**src/rtl/ps2_pkg.sv**
```systemverilog
// Shared types and defaults for the PS/2 receiver.
// Optional parity checking is selected with the PS2_PARITY_CHECK_EN macro.
package ps2_pkg;

    typedef enum logic [1:0] {
        IDLE = 2'd0,
        RECV = 2'd1,
        FIN  = 2'd2
    } state_e;

    localparam int unsigned PS2_FRAME_BITS     = 11;
    localparam int unsigned PS2_SHIFT_BITS     = PS2_FRAME_BITS - 1;
    localparam int unsigned PS2_CNT_W          = 4;
    localparam int unsigned FILTER_LEN_DEF     = 8;
    localparam int unsigned TIMEOUT_CYCLES_DEF = 50000;

    // Frame payload after the start bit, in arrival order LSB first.
    typedef struct packed {
        logic       stop;
        logic       parity;
        logic [7:0] data;
    } ps2_frame_t;

endpackage

```
**src/rtl/ps2_filtro_flanco.sv**
```systemverilog
// Synchronises ps2c/ps2d, deglitches ps2c and emits a one-cycle pulse on
// each filtered falling edge of the PS/2 clock.
module ps2_filtro_flanco
    import ps2_pkg::*;
#(
    parameter int unsigned FILTER_LEN = FILTER_LEN_DEF
) (
    input  logic clk,
    input  logic rst,
    input  logic ps2c_i,
    input  logic ps2d_i,
    output logic fall_o,
    output logic ps2d_o
);

    logic [1:0]            c_sync_q;
    logic [1:0]            d_sync_q;
    logic [FILTER_LEN-1:0] filt_q, filt_d;
    logic                  level_q, level_d;
    logic                  fall_q, fall_d;

    // Level changes only once the whole window agrees.
    always_comb begin
        filt_d  = {c_sync_q[1], filt_q[FILTER_LEN-1:1]};
        level_d = level_q;
        if (&filt_q) begin
            level_d = 1'b1;
        end else if (~|filt_q) begin
            level_d = 1'b0;
        end
        fall_d = level_q & ~level_d;
    end

    always_ff @(posedge clk or negedge rst) begin
        if (!rst) begin
            c_sync_q <= 2'b11;
            d_sync_q <= 2'b11;
            filt_q   <= '1;
            level_q  <= 1'b1;
            fall_q   <= 1'b0;
        end else begin
            c_sync_q <= {c_sync_q[0], ps2c_i};
            d_sync_q <= {d_sync_q[0], ps2d_i};
            filt_q   <= filt_d;
            level_q  <= level_d;
            fall_q   <= fall_d;
        end
    end

    assign fall_o = fall_q;
    assign ps2d_o = d_sync_q[1];

endmodule

```
**src/rtl/ps2_receptor.sv**
```systemverilog
// PS/2 keyboard frame receiver with watchdog; presents scan codes on dato/tick.
// Define PS2_PARITY_CHECK_EN to reject frames with bad odd parity.
module ps2_receptor
    import ps2_pkg::*;
#(
    parameter int unsigned FILTER_LEN     = FILTER_LEN_DEF,
    parameter int unsigned TIMEOUT_CYCLES = TIMEOUT_CYCLES_DEF
) (
    input  logic       clk,
    input  logic       rst,
    input  logic       ps2c,
    input  logic       ps2d,
    input  logic       rx_en,
    output logic [7:0] dato,
    output logic       tick,
    output logic       frame_err
);

    localparam int unsigned WD_W = $clog2(TIMEOUT_CYCLES + 1);

    logic                 fall;
    logic                 ps2d_s;
    state_e               state_q, state_d;
    logic [PS2_CNT_W-1:0] cnt_q, cnt_d;
    logic [WD_W-1:0]      wd_q, wd_d;
    ps2_frame_t           sh_q, sh_d;
    logic [7:0]           dato_q, dato_d;
    logic                 tick_q, tick_d;
    logic                 err_q, err_d;
    logic                 frame_ok_c;

    ps2_filtro_flanco #(
        .FILTER_LEN(FILTER_LEN)
    ) u_filtro (
        .clk   (clk),
        .rst   (rst),
        .ps2c_i(ps2c),
        .ps2d_i(ps2d),
        .fall_o(fall),
        .ps2d_o(ps2d_s)
    );

    // Next-state and output decode; the frame verdict is issued with the
    // last falling edge so tick/frame_err land in the FIN cycle.
    always_comb begin
        state_d    = state_q;
        cnt_d      = cnt_q;
        wd_d       = wd_q;
        sh_d       = sh_q;
        dato_d     = dato_q;
        tick_d     = 1'b0;
        err_d      = 1'b0;
        frame_ok_c = 1'b0;

        case (state_q)
            IDLE: begin
                wd_d = '0;
                if (fall && rx_en && !ps2d_s) begin
                    state_d = RECV;
                    cnt_d   = PS2_CNT_W'(PS2_SHIFT_BITS - 1);
                end
            end
            RECV: begin
                if (fall) begin
                    sh_d = ps2_frame_t'({ps2d_s, sh_q[PS2_SHIFT_BITS-1:1]});
                    wd_d = '0;
`ifdef PS2_PARITY_CHECK_EN
                    frame_ok_c = sh_d.stop & (^{sh_d.data, sh_d.parity});
`else
                    frame_ok_c = sh_d.stop;
`endif
                    if (cnt_q == '0) begin
                        state_d = FIN;
                        if (frame_ok_c) begin
                            dato_d = sh_d.data;
                            tick_d = 1'b1;
                        end else begin
                            err_d = 1'b1;
                        end
                    end else begin
                        cnt_d = cnt_q - PS2_CNT_W'(1);
                    end
                end else if (wd_q == WD_W'(TIMEOUT_CYCLES - 1)) begin
                    state_d = IDLE;
                    err_d   = 1'b1;
                    wd_d    = '0;
                    cnt_d   = '0;
                end else begin
                    wd_d = wd_q + WD_W'(1);
                end
            end
            FIN: begin
                state_d = IDLE;
                cnt_d   = '0;
                wd_d    = '0;
            end
            default: begin
                state_d = IDLE;
                cnt_d   = '0;
                wd_d    = '0;
            end
        endcase
    end

    always_ff @(posedge clk or negedge rst) begin
        if (!rst) begin
            state_q <= IDLE;
            cnt_q   <= '0;
            wd_q    <= '0;
            sh_q    <= '0;
            dato_q  <= 8'h00;
            tick_q  <= 1'b0;
            err_q   <= 1'b0;
        end else begin
            state_q <= state_d;
            cnt_q   <= cnt_d;
            wd_q    <= wd_d;
            sh_q    <= sh_d;
            dato_q  <= dato_d;
            tick_q  <= tick_d;
            err_q   <= err_d;
        end
    end

    assign dato      = dato_q;
    assign tick      = tick_q;
    assign frame_err = err_q;

endmodule

```
**config.mk**
```make
export PLATFORM = ihp-sg13g2
export DESIGN_NAME = ps2_receptor
export DESIGN_NICKNAME = d
export VERILOG_FILES = /design/src/rtl/ps2_pkg.sv /design/src/rtl/ps2_filtro_flanco.sv /design/src/rtl/ps2_receptor.sv
export SDC_FILE = /design/constraint.sdc
export NUM_CORES = 1
export LEC_CHECK = 0
export ABC_AREA = 1
export BUFFER_PORTS_ARGS = -buffer_cell sg13g2_buf_2
export CAP_MARGIN = 10
export CORE_MARGIN = 22
export CORE_UTILIZATION = 35
export DETAILED_ROUTE_END_ITERATION = 10
export GPL_ROUTABILITY_DRIVEN = 0
export GPL_TIMING_DRIVEN = 0
export HOLD_SLACK_MARGIN = 0.03
export MAX_ROUTING_LAYER = Metal4
export PLACE_DENSITY = 0.58
export SLEW_MARGIN = 15
export SYNTH_ARGS = -nofsm -noshare
export SYNTH_HDL_FRONTEND = slang
export SYNTH_SLANG_ARGS = --single-unit
```
**constraint.sdc**
```tcl
create_clock -name clk -period 2.79 [get_ports clk]
set_clock_uncertainty 0.15 [all_clocks]
set_input_delay 0.279 -clock clk [delete_from_list [all_inputs] [get_ports clk]]
set_output_delay 0.279 -clock clk [all_outputs]
set_load 0.02 [all_outputs]
```
### Word-level counts from Yosys, hierarchy flattened

Cells that the tools add are included.

* reduce and logical (&&, ||, !) cells: 11
* equal/unequal tests: 6
* multiplexer cells: 24
* bitwise gates (word level): 2
* $add $sub $neg: 2

Operators by type and width (count)
* $mux 16: 3
* $add 16x1->16 const B: 1
* $eq 16x16->1 const B: 1
* $mux 4: 4
* $mux 1: 11
* $mux 2: 4
* $pmux 4 s2: 1
* $reduce_and 8->1: 1
* $reduce_or 8->1: 1
* $ne 3x3->1 const B: 2
* $reduce_and 3->1: 2
* $logic_not 4->1: 1
* $pmux 2 s2: 1
* $reduce_and 4->1: 1
* $sub 4x1->4 const B: 1
* $ne 3x2->1 const B: 1
* $eq 2x1->1 const B: 1
* $logic_and 1x1->1: 2
* $logic_not 2->1: 1
* $ne 2x2->1 const B: 1
* $reduce_and 2->1: 1
* $and 1x1->1: 1
* $logic_not 1->1: 1
* $not 1->1: 1

* output and inout bits: 10
* bits in registers: 56
* input port bits: 5
* word-level logic and storage cells: 59

### Depth between registers and ports, before layout

Gate-level depths: netlist of run 1.

* word-level depth: 5
* mapped depth: 9
* mapped depth without buffers: 9

### Cells and area by module

A second synthesis of run 1 with hierarchy kept.

* cells, all modules: 231
* area, all modules: 4147.7 um^2

By module, submodules not included
* ps2_receptor: area an instance 3216.9 um^2, instances 1, cells each 191, sequential area each 2008.5 um^2
* ps2_filtro_flanco: area an instance 930.8 um^2, instances 1, cells each 40, sequential area each 685.8 um^2

### Worst setup path after synthesis of run 1

OpenSTA, ideal clock, no wires.

* kind: register -> register
* from: register wd_q[0]
* to: register wd_q[15]
* path buffers: 0
* library setup time: 119 ps
* path slack: 1379 ps
* period minus slack after synthesis: 1411 ps
* arrival time: 1141 ps
* stages on the path, launching flop included: 10
* required time: 2521 ps
* path through: dfrbpq_1 -> nand2_2 -> nor3_2 -> nand4_1 -> nor3_2 -> nand3_1 -> nor3_2 -> nand2_2 -> nand2b_2 -> nor2b_2

* longest elaborated chain between the ends: 4
* elaborated cells on any way between the ends: 5
* classes of those cells: 1 x add/sub; 1 x eq/ne; 3 x mux

RTL lines
* from (decl): line ps2_receptor.sv:25 `logic [WD_W-1:0] wd_q, wd_d;`
* from (signal assigned): line ps2_receptor.sv:117 `wd_q <= wd_d;`
* $add 16x1->16 / $eq 16x16->1 (equally long branches): line ps2_receptor.sv:89, ps2_receptor.sv:83
* $mux 16 *: line ps2_receptor.sv:83 `end else if (wd_q == WD_W'(TIMEOUT_CYCLES - 1)) begin`
* $mux 16 *: line ps2_receptor.sv:64 `if (fall) begin`
* $mux 16 *: line ps2_receptor.sv:55 `case (state_q)`
* via wd_d[15]: line ps2_receptor.sv:25

Mark *: on every way through the listed nets, which the timed path passes. The rest lies on a longest branch.
A chain may end at the register's enable or synchronous reset.

### Worst setup path after layout of run 1

Same ends and word-level chain as after synthesis.

==> impl_metrics.toml, run 1 <==
[sta]
rsz0062_at_grt = "false"
setup_viol = 0
fin_crit_ns = 1.62
maxSlewHeadroom_pct = 89.3
hold_violations = 0
worstMarginPinSlew_ns = 0.269
maxSlewViolCount = 0
period_share_pct = 58.0
fmax_mhz = 618
fanout_violations = 0
tns_ns = 0

[logic_synthesis]
syn_area_sq_um = 4020
ys_seq_elements = 55
synth_top_cells_by_count = "dfrbpq_1 (55), inv_1 (35), nor2_1 (33)"
yosys_warnings = 1
synth_nets = 222
synth_top_area_cell = "dfrbpq_1"
avgSynthCellArea_sq_um = 18.5
synth_cells = 217
synth_ff_type = "dfrbpq_1"
yosysSeqAreaShare_pct = 67.1
synth.most_common_cell = "dfrbpq_1"
synth_top_cell_area_share_pct = 67.1
ys_types = 23
synthTopCellsByArea = "dfrbpq_1 (67%), nor2_1 (6.0%), inv_1 (4.7%)"

[clocking]
cts_buffers = 9
cts_setup_buffers = 0
htree_num_levels = 3
tritoncts = "built"
clkLatencyLatePin_ns = 0.24
clkTransAtPathRegs_ns = 0.05
clock_path_buffers = 2
clock-sinks = 55
clock-root-buffer = "buf_4"

[worst_setup_path]
worstReg2RegStart = "wd_q[0]"
crit_type = "flop to flop"
rr_endpoint = "wd_q[15]"
crit_arrival_ns = 1.59
end_kind = "flop"
cp.required_ns = 2.76
cp_max_fo = 4
startpoint_type = "flop"
rr_worst_depth = 9
reg2reg_slack_ns = 1.17

[grt]
grt_max_degree = 9
grtUsagemetal2_pct = 8.34
grt_use_metal3_pct = 6.36
antenna_found_initial = 0
busiest_layer = "Metal2"
track_usage_pct = 5.04
grt_pass1_wl_um = 9010
grt_pass1_vias = 1587
use_metal4_pct = 0
globalRouteOverflowTotal = 0

[worst_hold_path]
hold_start = "u_filtro.c_sync_q[0]"
hold_depth = 0
hp-class = "flop to flop"
holdPathEnd = "u_filtro.c_sync_q[1]"

[job]
drv_cap = 0

[floorplan]
die_y_um = 151
rows = 28
num_io_pins = 15
coreArea_sq_um = 11300
die_w_um = 151
dieArea_sq_um = 22800
tapCellCount = 0
initial_core_util_pct = 35.5

[cells_and_area]
instances_no_fill = 256
nNetsFinal = 262
area_growth_pct = 9.71
drive_above_1_share_pct = 11.7
insertedDiodeCount = 0

[detailed_routing]
post_drt_wl_per_cell_um = 21.2
num_vias = 1464
drt_wl_total_um = 5430
dr.pass1.iters = 3
drc = 0
via_per_inst = 5.72
ant_nets = 0
drt_iter0_markers = 36

[placement]
placed_cells = 244
port_buffers = 14
dp_hpwl_um = 4030

[pwr]
cellPowerDensity_nw_per_um2 = 363
ir_drop_v = 0.00256
leakage_nw = 445

[status]
status = "completed"
[how the worst max path moves through the flow]
| stage | startpoint | endpoint |
|---|---|---|
| final | wd_q[0] | wd_q[15] |
| after global routing | wd_q[0] | wd_q[15] |
| after CTS | wd_q[0] | wd_q[15] |
| after detailed placement | wd_q[0] | wd_q[15] |
| after global placement | wd_q[0] | wd_q[15] |
| after floorplan | wd_q[0] | wd_q[15] |
[report_power, final]
group,switching [mW],internal [mW],total (mW)
registers,0.0243,1.15,1.17
logic,0.0930,0.0543,0.147
clock network,0.162,0.120,0.282
total,0.279,1.32,1.60
[worst max-delay path: stages (launching register included)]
cell and delay (ns):
dfrbpq_1 0.21, nand2_2 0.08, nor3_2 0.12, nand4_1 0.20, nor3_2 0.18, nand3_1 0.18
nor3_2 0.17, nand2_2 0.09, nand2b_2 0.04, nor2b_2 0.09
[area by class of cell]
type | instances | area, sq um
fillers | 718 | 6920
flip-flops and latches | 55 | 2690
multi-input cells | 123 | 1100
repair buffers | 29 | 254
inverters | 35 | 191
clock buffers | 9 | 131
plain buffers | 4 | 29.0
clock inverters | 1 | 5.44
[through the flow]
step	area (sq um)	utilization, %	hold WS [ns]	total power, mW	setup slack (ns)
floorplan	4020	-	0.0336	1.27	1.38
global placement	4140	36.6	0.0351	1.33	1.20
detailed placement	4240	37.4	0.0362	1.34	1.17
CTS	4410	38.9	0.0507	1.61	1.15
global route	4410	38.9	0.0536	1.66	1.01
finish	4410	38.9	0.0487	1.60	1.17
[layer usage]
metal | wire length, um | vias to the layer above
Metal3 | 2520 | 2
Metal4 | 7 | 0
Metal1 | - | 823
Metal2 | 2900 | 639
Metal5 | 0 | -
[cell families after synthesis]
logic type | Yosys count | share of synthesized area [%]
muxes | 2 | 0.903
and+or+nand+nor | 92 | 19.9
AOI/OAI and AO/OA | 28 | 6.32
buffers and inverters | 39 | 5.47
DFF | 55 | 67.1
xor gates and xnor gates | 1 | 0.361
[flip-flops by register name (all words and copies together), names as in the netlist]
name / count
state_q: 2
u_filtro.fall_o: 1
tick: 1
cnt_q: 4
u_filtro.d_sync_q: 2
dato: 8
wd_q: 16
sh_q: 9
frame_err: 1
u_filtro.filt_q: 8
u_filtro.c_sync_q: 2
u_filtro.level_q: 1
[what timing repair did]
item	in CTS	in global routing
gates resized for setup	0	0
hold buffers	2	0
hold endpoints to repair	2	0
[layout by cell type, fill, tap and decap left out, drive strengths merged]
master and count:
o21ai 17, xor2 1, and2 1, nand3 5, inv 36, and4 1
nor2 33, and3 1, nand2 20, dlygate4sd3 2, nor4 2, dfrbpq 55
nor2b 4, a21oi 11, nand2b 2, buf 40, nor3 19, nand4 3
mux2 2, nand3b 1
No activity file was read; power rests on OpenSTA's default activity.
==> run 2, diff against run 1 <==
clock period = 1.52 ns   (was 2.79 ns; I/O delays follow)
==> impl_metrics.toml, run 2 (synthesized netlist as in run 1, its figures left out) <==
[grt]
antenna_found_initial = 0
globalRouteOverflowTotal = 0
track_usage_pct = 5.03
grt_pass1_wl_um = 9000
grt_pass1_vias = 1597
grt_max_degree = 9

[cells_and_area]
final_cell_mix = "dfrbpq_1 (53), inv_1 (35), nor2_1 (29)"
area_growth_pct = 13.6
layout.area.seq_sq_um = 2700
multiInputGateArea_sq_um = 1160
reg_top3 = "wd_q x16, sh_q x9"
nNetsFinal = 273
layout_commonest_cell = "dfrbpq_1"
drive_above_1_share_pct = 16.9
insertedDiodeCount = 0
n_fill_cell = 720
regMostFlops = "wd_q"
largest_reg_flops = 16

[clocking]
htree_num_levels = 3
tritoncts = "built"
clock-sinks = 55
clock_path_buffers = 2
clock-root-buffer = "buf_4"
cts_buffers = 9
clkTransAtPathRegs_ns = 0.05
clkLatencyLatePin_ns = 0.24

[floorplan]
die_w_um = 151
dieArea_sq_um = 22800
num_io_pins = 15
die_y_um = 151
rows = 28
tapCellCount = 0
coreArea_sq_um = 11300
initial_core_util_pct = 35.5

[pwr]
leakage_nw = 436
p_seq_share_pct = 72.8
cellPowerDensity_nw_per_um2 = 649
p_int_mw = 2.43
ir_drop_v = 0.00601
power_switching_share_pct = 17.7
clockPowerShare_pct = 17.6
p_switching_mw = 0.525
combPwrFrac_pct = 9.6

[placement]
dp_hpwl_um = 4030
dp_slack_ns = -0.0982
port_buffers = 14

[worst_setup_path]
rr_worst_depth = 10
cp_slowest_cell = "dfrbpq_2"
crit_type = "flop to flop"
cp_top_family = "simple AND/OR/NAND/NOR gates"
crit_buf_inv = 3
end_kind = "flop"
slowest_delay_ns = 0.20
crit_cells = 10
cp_max_fo = 3
cpMostUsedCell = "nor3_2"
crit_arrival_ns = 1.46
worstPathCellList = "nand2_2 > nor3_2 > nand4_1 > nor3_2 > nand3_1 > buf_1 > buf_2 > nor2_2 > buf_1 > nor3_2"
startpoint_type = "flop"
cp.required_ns = 1.49

[sta]
rsz0062_at_grt = "true"
fanout_violations = 0
worstMarginPinSlew_ns = 0.232
period_share_pct = 98.1
setup_viol = 0
fmax_mhz = 670
postLayoutSetupSlackWorst_ns = 0.0281
hold_violations = 0
fin_crit_ns = 1.49
maxSlewViolCount = 0
tns_ns = 0
maxSlewHeadroom_pct = 90.8

[detailed_routing]
post_drt_wl_per_cell_um = 21.0
drt_wl_total_um = 5620
num_vias = 1512
drc = 0
drt_iter0_markers = 24
dr.pass1.iters = 4
via_per_inst = 5.66
ant_nets = 0

[worst_hold_path]
hp-class = "flop to flop"
hold_depth = 0

[job]
drv_cap = 0

[status]
status = "completed"
run 2: cell count changes in the layout (fill, tap and decap cells not counted), sizes merged:
| cell | before | now |
|---|---|---|
| buf | 40 | 50 |
| dlygate4sd3 | 2 | 3 |
run 2: layout make-up:
class / instances / area share (%)
Sequential cell: 55 / 59.1
Multi-Input combinational cell: 123 / 25.4
Timing Repair Buffer: 40 / 7.60
Inverter: 35 / 4.22
Clock buffer: 9 / 2.86
Buffer: 4 / 0.636
Clock inverter: 1 / 0.119
run 2: what timing repair did:
action,4_1_cts,5_1_grt
setup endpoints to repair,9,13
endpoints found under the hold margin,3,0
resized for setup,2,13
hold buffers,3,0
setup buffers,2,8
pin swaps,2,10
run 2: metrics by stage:
stage	hold WS [ns]	cells	cell area [sq um]	utilization [%]	total power, mW
final	0.0487	267	4560	40.3	2.96
after global routing	0.0527	267	4560	40.3	3.07
after CTS	0.0507	259	4450	39.3	2.96
after detailed placement	0.0362	244	4240	37.4	2.45
after global placement	0.0351	231	4140	36.6	2.44
after floorplan	0.0336	217	4020	-	2.34
run 2: per-layer routing:
metal	track usage [%]	vias up	wire length [um]
Metal1	-	846	-
Metal2	8.32	664	3070
Metal3	6.36	2	2550
Metal4	0	0	2
Metal5	-	-	0
run 2: worst paths after layout:
kind	start	endpoint	slack [ns]
setup / recovery	wd_q[0]	wd_q[12]	0.03
hold / removal	u_filtro.c_sync_q[0]	u_filtro.c_sync_q[1]	0.05
hold reg to reg	u_filtro.c_sync_q[0]	u_filtro.c_sync_q[1]	0.05
setup reg to reg	wd_q[0]	wd_q[12]	0.03
max in group asynchronous	rst	wd_q[13]	0.47
min in group asynchronous	rst	u_filtro.d_sync_q[1]	0.06
run 2: worst reg2reg max path, stage delays in order, from the launching register on:
cell and delay, ns:
dfrbpq_2 0.20, nand2_2 0.06, nor3_2 0.12, nand4_1 0.15
nor3_2 0.15, nand3_1 0.15, buf_1 0.10, buf_2 0.08
nor2_2 0.07, buf_1 0.10, nor3_2 0.04
run 2: power groups by stage:
| stage | Clock, mW | Sequential, mW | Combinational [mW] |
|---|---|---|---|
| detailed placement | 0 | 2.18 | 0.273 |
| finish | 0.520 | 2.15 | 0.285 |
| global route | 0.589 | 2.16 | 0.321 |
| floorplan | 0 | 2.19 | 0.146 |
| CTS | 0.534 | 2.15 | 0.281 |
| global placement | 0 | 2.18 | 0.259 |
==> run 3, diff against run 2 <==
CORE_UTILIZATION = 55   (was 35)
PLACE_DENSITY = 0.82   (was 0.58)
==> impl_metrics.toml, run 3 (synthesized netlist as in run 1, its figures left out) <==
[detailed_routing]
drt_iter0_markers = 86
post_drt_wl_per_cell_um = 20.1
ant_nets = 0
drt_wl_total_um = 5360
drc = 0
dr.pass1.iters = 4
via_per_inst = 5.60
num_vias = 1494

[pwr]
p_int_mw = 2.43
p_seq_share_pct = 73.4
finalPower_mw = 2.94
clockPowerShare_pct = 17.2
combPwrFrac_pct = 9.4
p_switching_mw = 0.504
power_switching_share_pct = 17.2
ir_drop_v = 0.00489
leakage_nw = 182
cellPowerDensity_nw_per_um2 = 649

[clocking]
tritoncts = "built"
clock_path_buffers = 2
htree_num_levels = 3
clock-sinks = 55
cts_buffers = 9
clkTransAtPathRegs_ns = 0.05
clock-root-buffer = "buf_4"
clkLatencyLatePin_ns = 0.23

[floorplan]
num_io_pins = 15
die_w_um = 129
rows = 22
coreArea_sq_um = 7070
dieArea_sq_um = 16800
initial_core_util_pct = 56.9
die_y_um = 129
tapCellCount = 0

[sta]
rsz0062_at_grt = "true"
hold_violations = 0
fmax_mhz = 635
fin_crit_ns = 1.57
setup_viol = 2
fanout_violations = 0
period_share_pct = 104
maxSlewHeadroom_pct = 91.2
postLayoutSetupSlackWorst_ns = -0.0550
worstMarginPinSlew_ns = 0.221
maxSlewViolCount = 0

[placement]
place_area_sq_um = 4240
port_buffers = 14
dp_hpwl_um = 3920

[cells_and_area]
area_growth_pct = 12.6
layout_commonest_cell = "dfrbpq_1"
largest_reg_flops = 16
insertedDiodeCount = 0
n_fill_cell = 341
regMostFlops = "wd_q"
nNetsFinal = 273
post-route-cell-area_sq_um = 4520
reg_top3 = "wd_q x16, sh_q x9"
final_cell_mix = "dfrbpq_1 (53), inv_1 (36), nor2_1 (31)"
layout.area.seq_sq_um = 2700
drive_above_1_share_pct = 13.5
multiInputGateArea_sq_um = 1120

[job]
drv_cap = 0

[worst_setup_path]
cp.required_ns = 1.47
startpoint_type = "flop"
worstReg2RegStart = "wd_q[0]"
critPathLaunch = "wd_q[0]"
crit_type = "flop to flop"
end_kind = "flop"
crit_arrival_ns = 1.53
rr_worst_depth = 9
cp_max_fo = 4

[worst_hold_path]
hold_depth = 0
hp-class = "flop to flop"
hold_start = "u_filtro.d_sync_q[0]"

[grt]
grt_pass1_vias = 1540
globalRouteOverflowTotal = 0
antenna_found_initial = 0
grt_pass1_wl_um = 8810
track_usage_pct = 6.69
grt_max_degree = 9

[status]
violations = "negative setup slack"
status = "complete, but fails checks"
## run 3: cell types whose count changed in the layout (fill, tap and decap cells not counted)
cell	delta
nor3_1	+3
nor3_2	-3
buf_1	+2
buf_2	-2
nor2_1	+2
nor2_2	-2
a21oi_1	+1
a21oi_2	-1
inv_1	+1
inv_2	-1
## run 3: power groups by stage
stage | clock (mW) | sequential [mW] | combinational (mW)
3_3_place_gp | 0 | 2.18 | 0.250
6_report | 0.504 | 2.16 | 0.276
2_1_floorplan | 0 | 2.19 | 0.146
3_5_place_dp | 0 | 2.18 | 0.274
4_1_cts | 0.513 | 2.15 | 0.276
5_1_grt | 0.566 | 2.16 | 0.305
## run 3: what timing repair did
| action | 4_1_cts | 5_1_grt |
|---|---|---|
| endpoints found under the hold margin | 3 | 0 |
| pin swaps | 2 | 9 |
| hold buffers | 3 | 0 |
| resized for setup | 2 | 4 |
| endpoints found under the setup margin | 9 | 12 |
| setup buffers | 2 | 8 |
## run 3: worst max-delay path, cell delays in order (launching register included)
cell and delay (ns):
dfrbpq_2 0.20, nand2_2 0.06, nor3_2 0.13, nand4_1 0.18, nor3_2 0.18, nand3_1 0.15, nor3_2 0.19, nand2_2 0.09
nand2b_2 0.03, nor2b_2 0.09
## run 3: layout make-up
cell class	instances	share of cell area [%]
multi-input cells	123	24.9
inverters	35	4.21
clock inverters	1	0.120
plain buffers	4	0.642
clock buffers	9	2.89
flip-flops and latches	55	59.7
repair buffers	40	7.58
## run 3: stage by stage
step	cells	worst slack (ns)	TNS, ns	hold slack, ns	utilization, %
floorplan	217	0.109	0	0.0336	-
global placement	231	-0.0344	-0.0344	0.0358	58.7
detailed placement	244	-0.0688	-0.285	0.0379	60.0
CTS	259	-0.0122	-0.0122	0.0516	63.0
global route	267	-0.156	-0.545	0.0551	64.0
finish	267	-0.0550	-0.0641	0.0493	64.0
## run 3: path summary, 6_finish.rpt
check,to,slack [ns]
min,u_filtro.d_sync_q[1],0.05
max,wd_q[15],-0.05
max reg2reg,wd_q[15],-0.05
max in group asynchronous,sh_q[4],0.63
min in group asynchronous,dato[0],0.08
min reg2reg,u_filtro.d_sync_q[1],0.05
## run 3: layer usage
| metal | GRT usage (%) | part of all wire [%] | vias up | wire length, um |
|---|---|---|---|---|
| Metal3 | 7.31 | 42 | 5 | 2270 |
| Metal4 | 0 | 0.80 | 0 | 43 |
| Metal1 | - | - | 843 | - |
| Metal5 | - | 0 | - | 0 |
| Metal2 | 12.6 | 57 | 646 | 3050 |
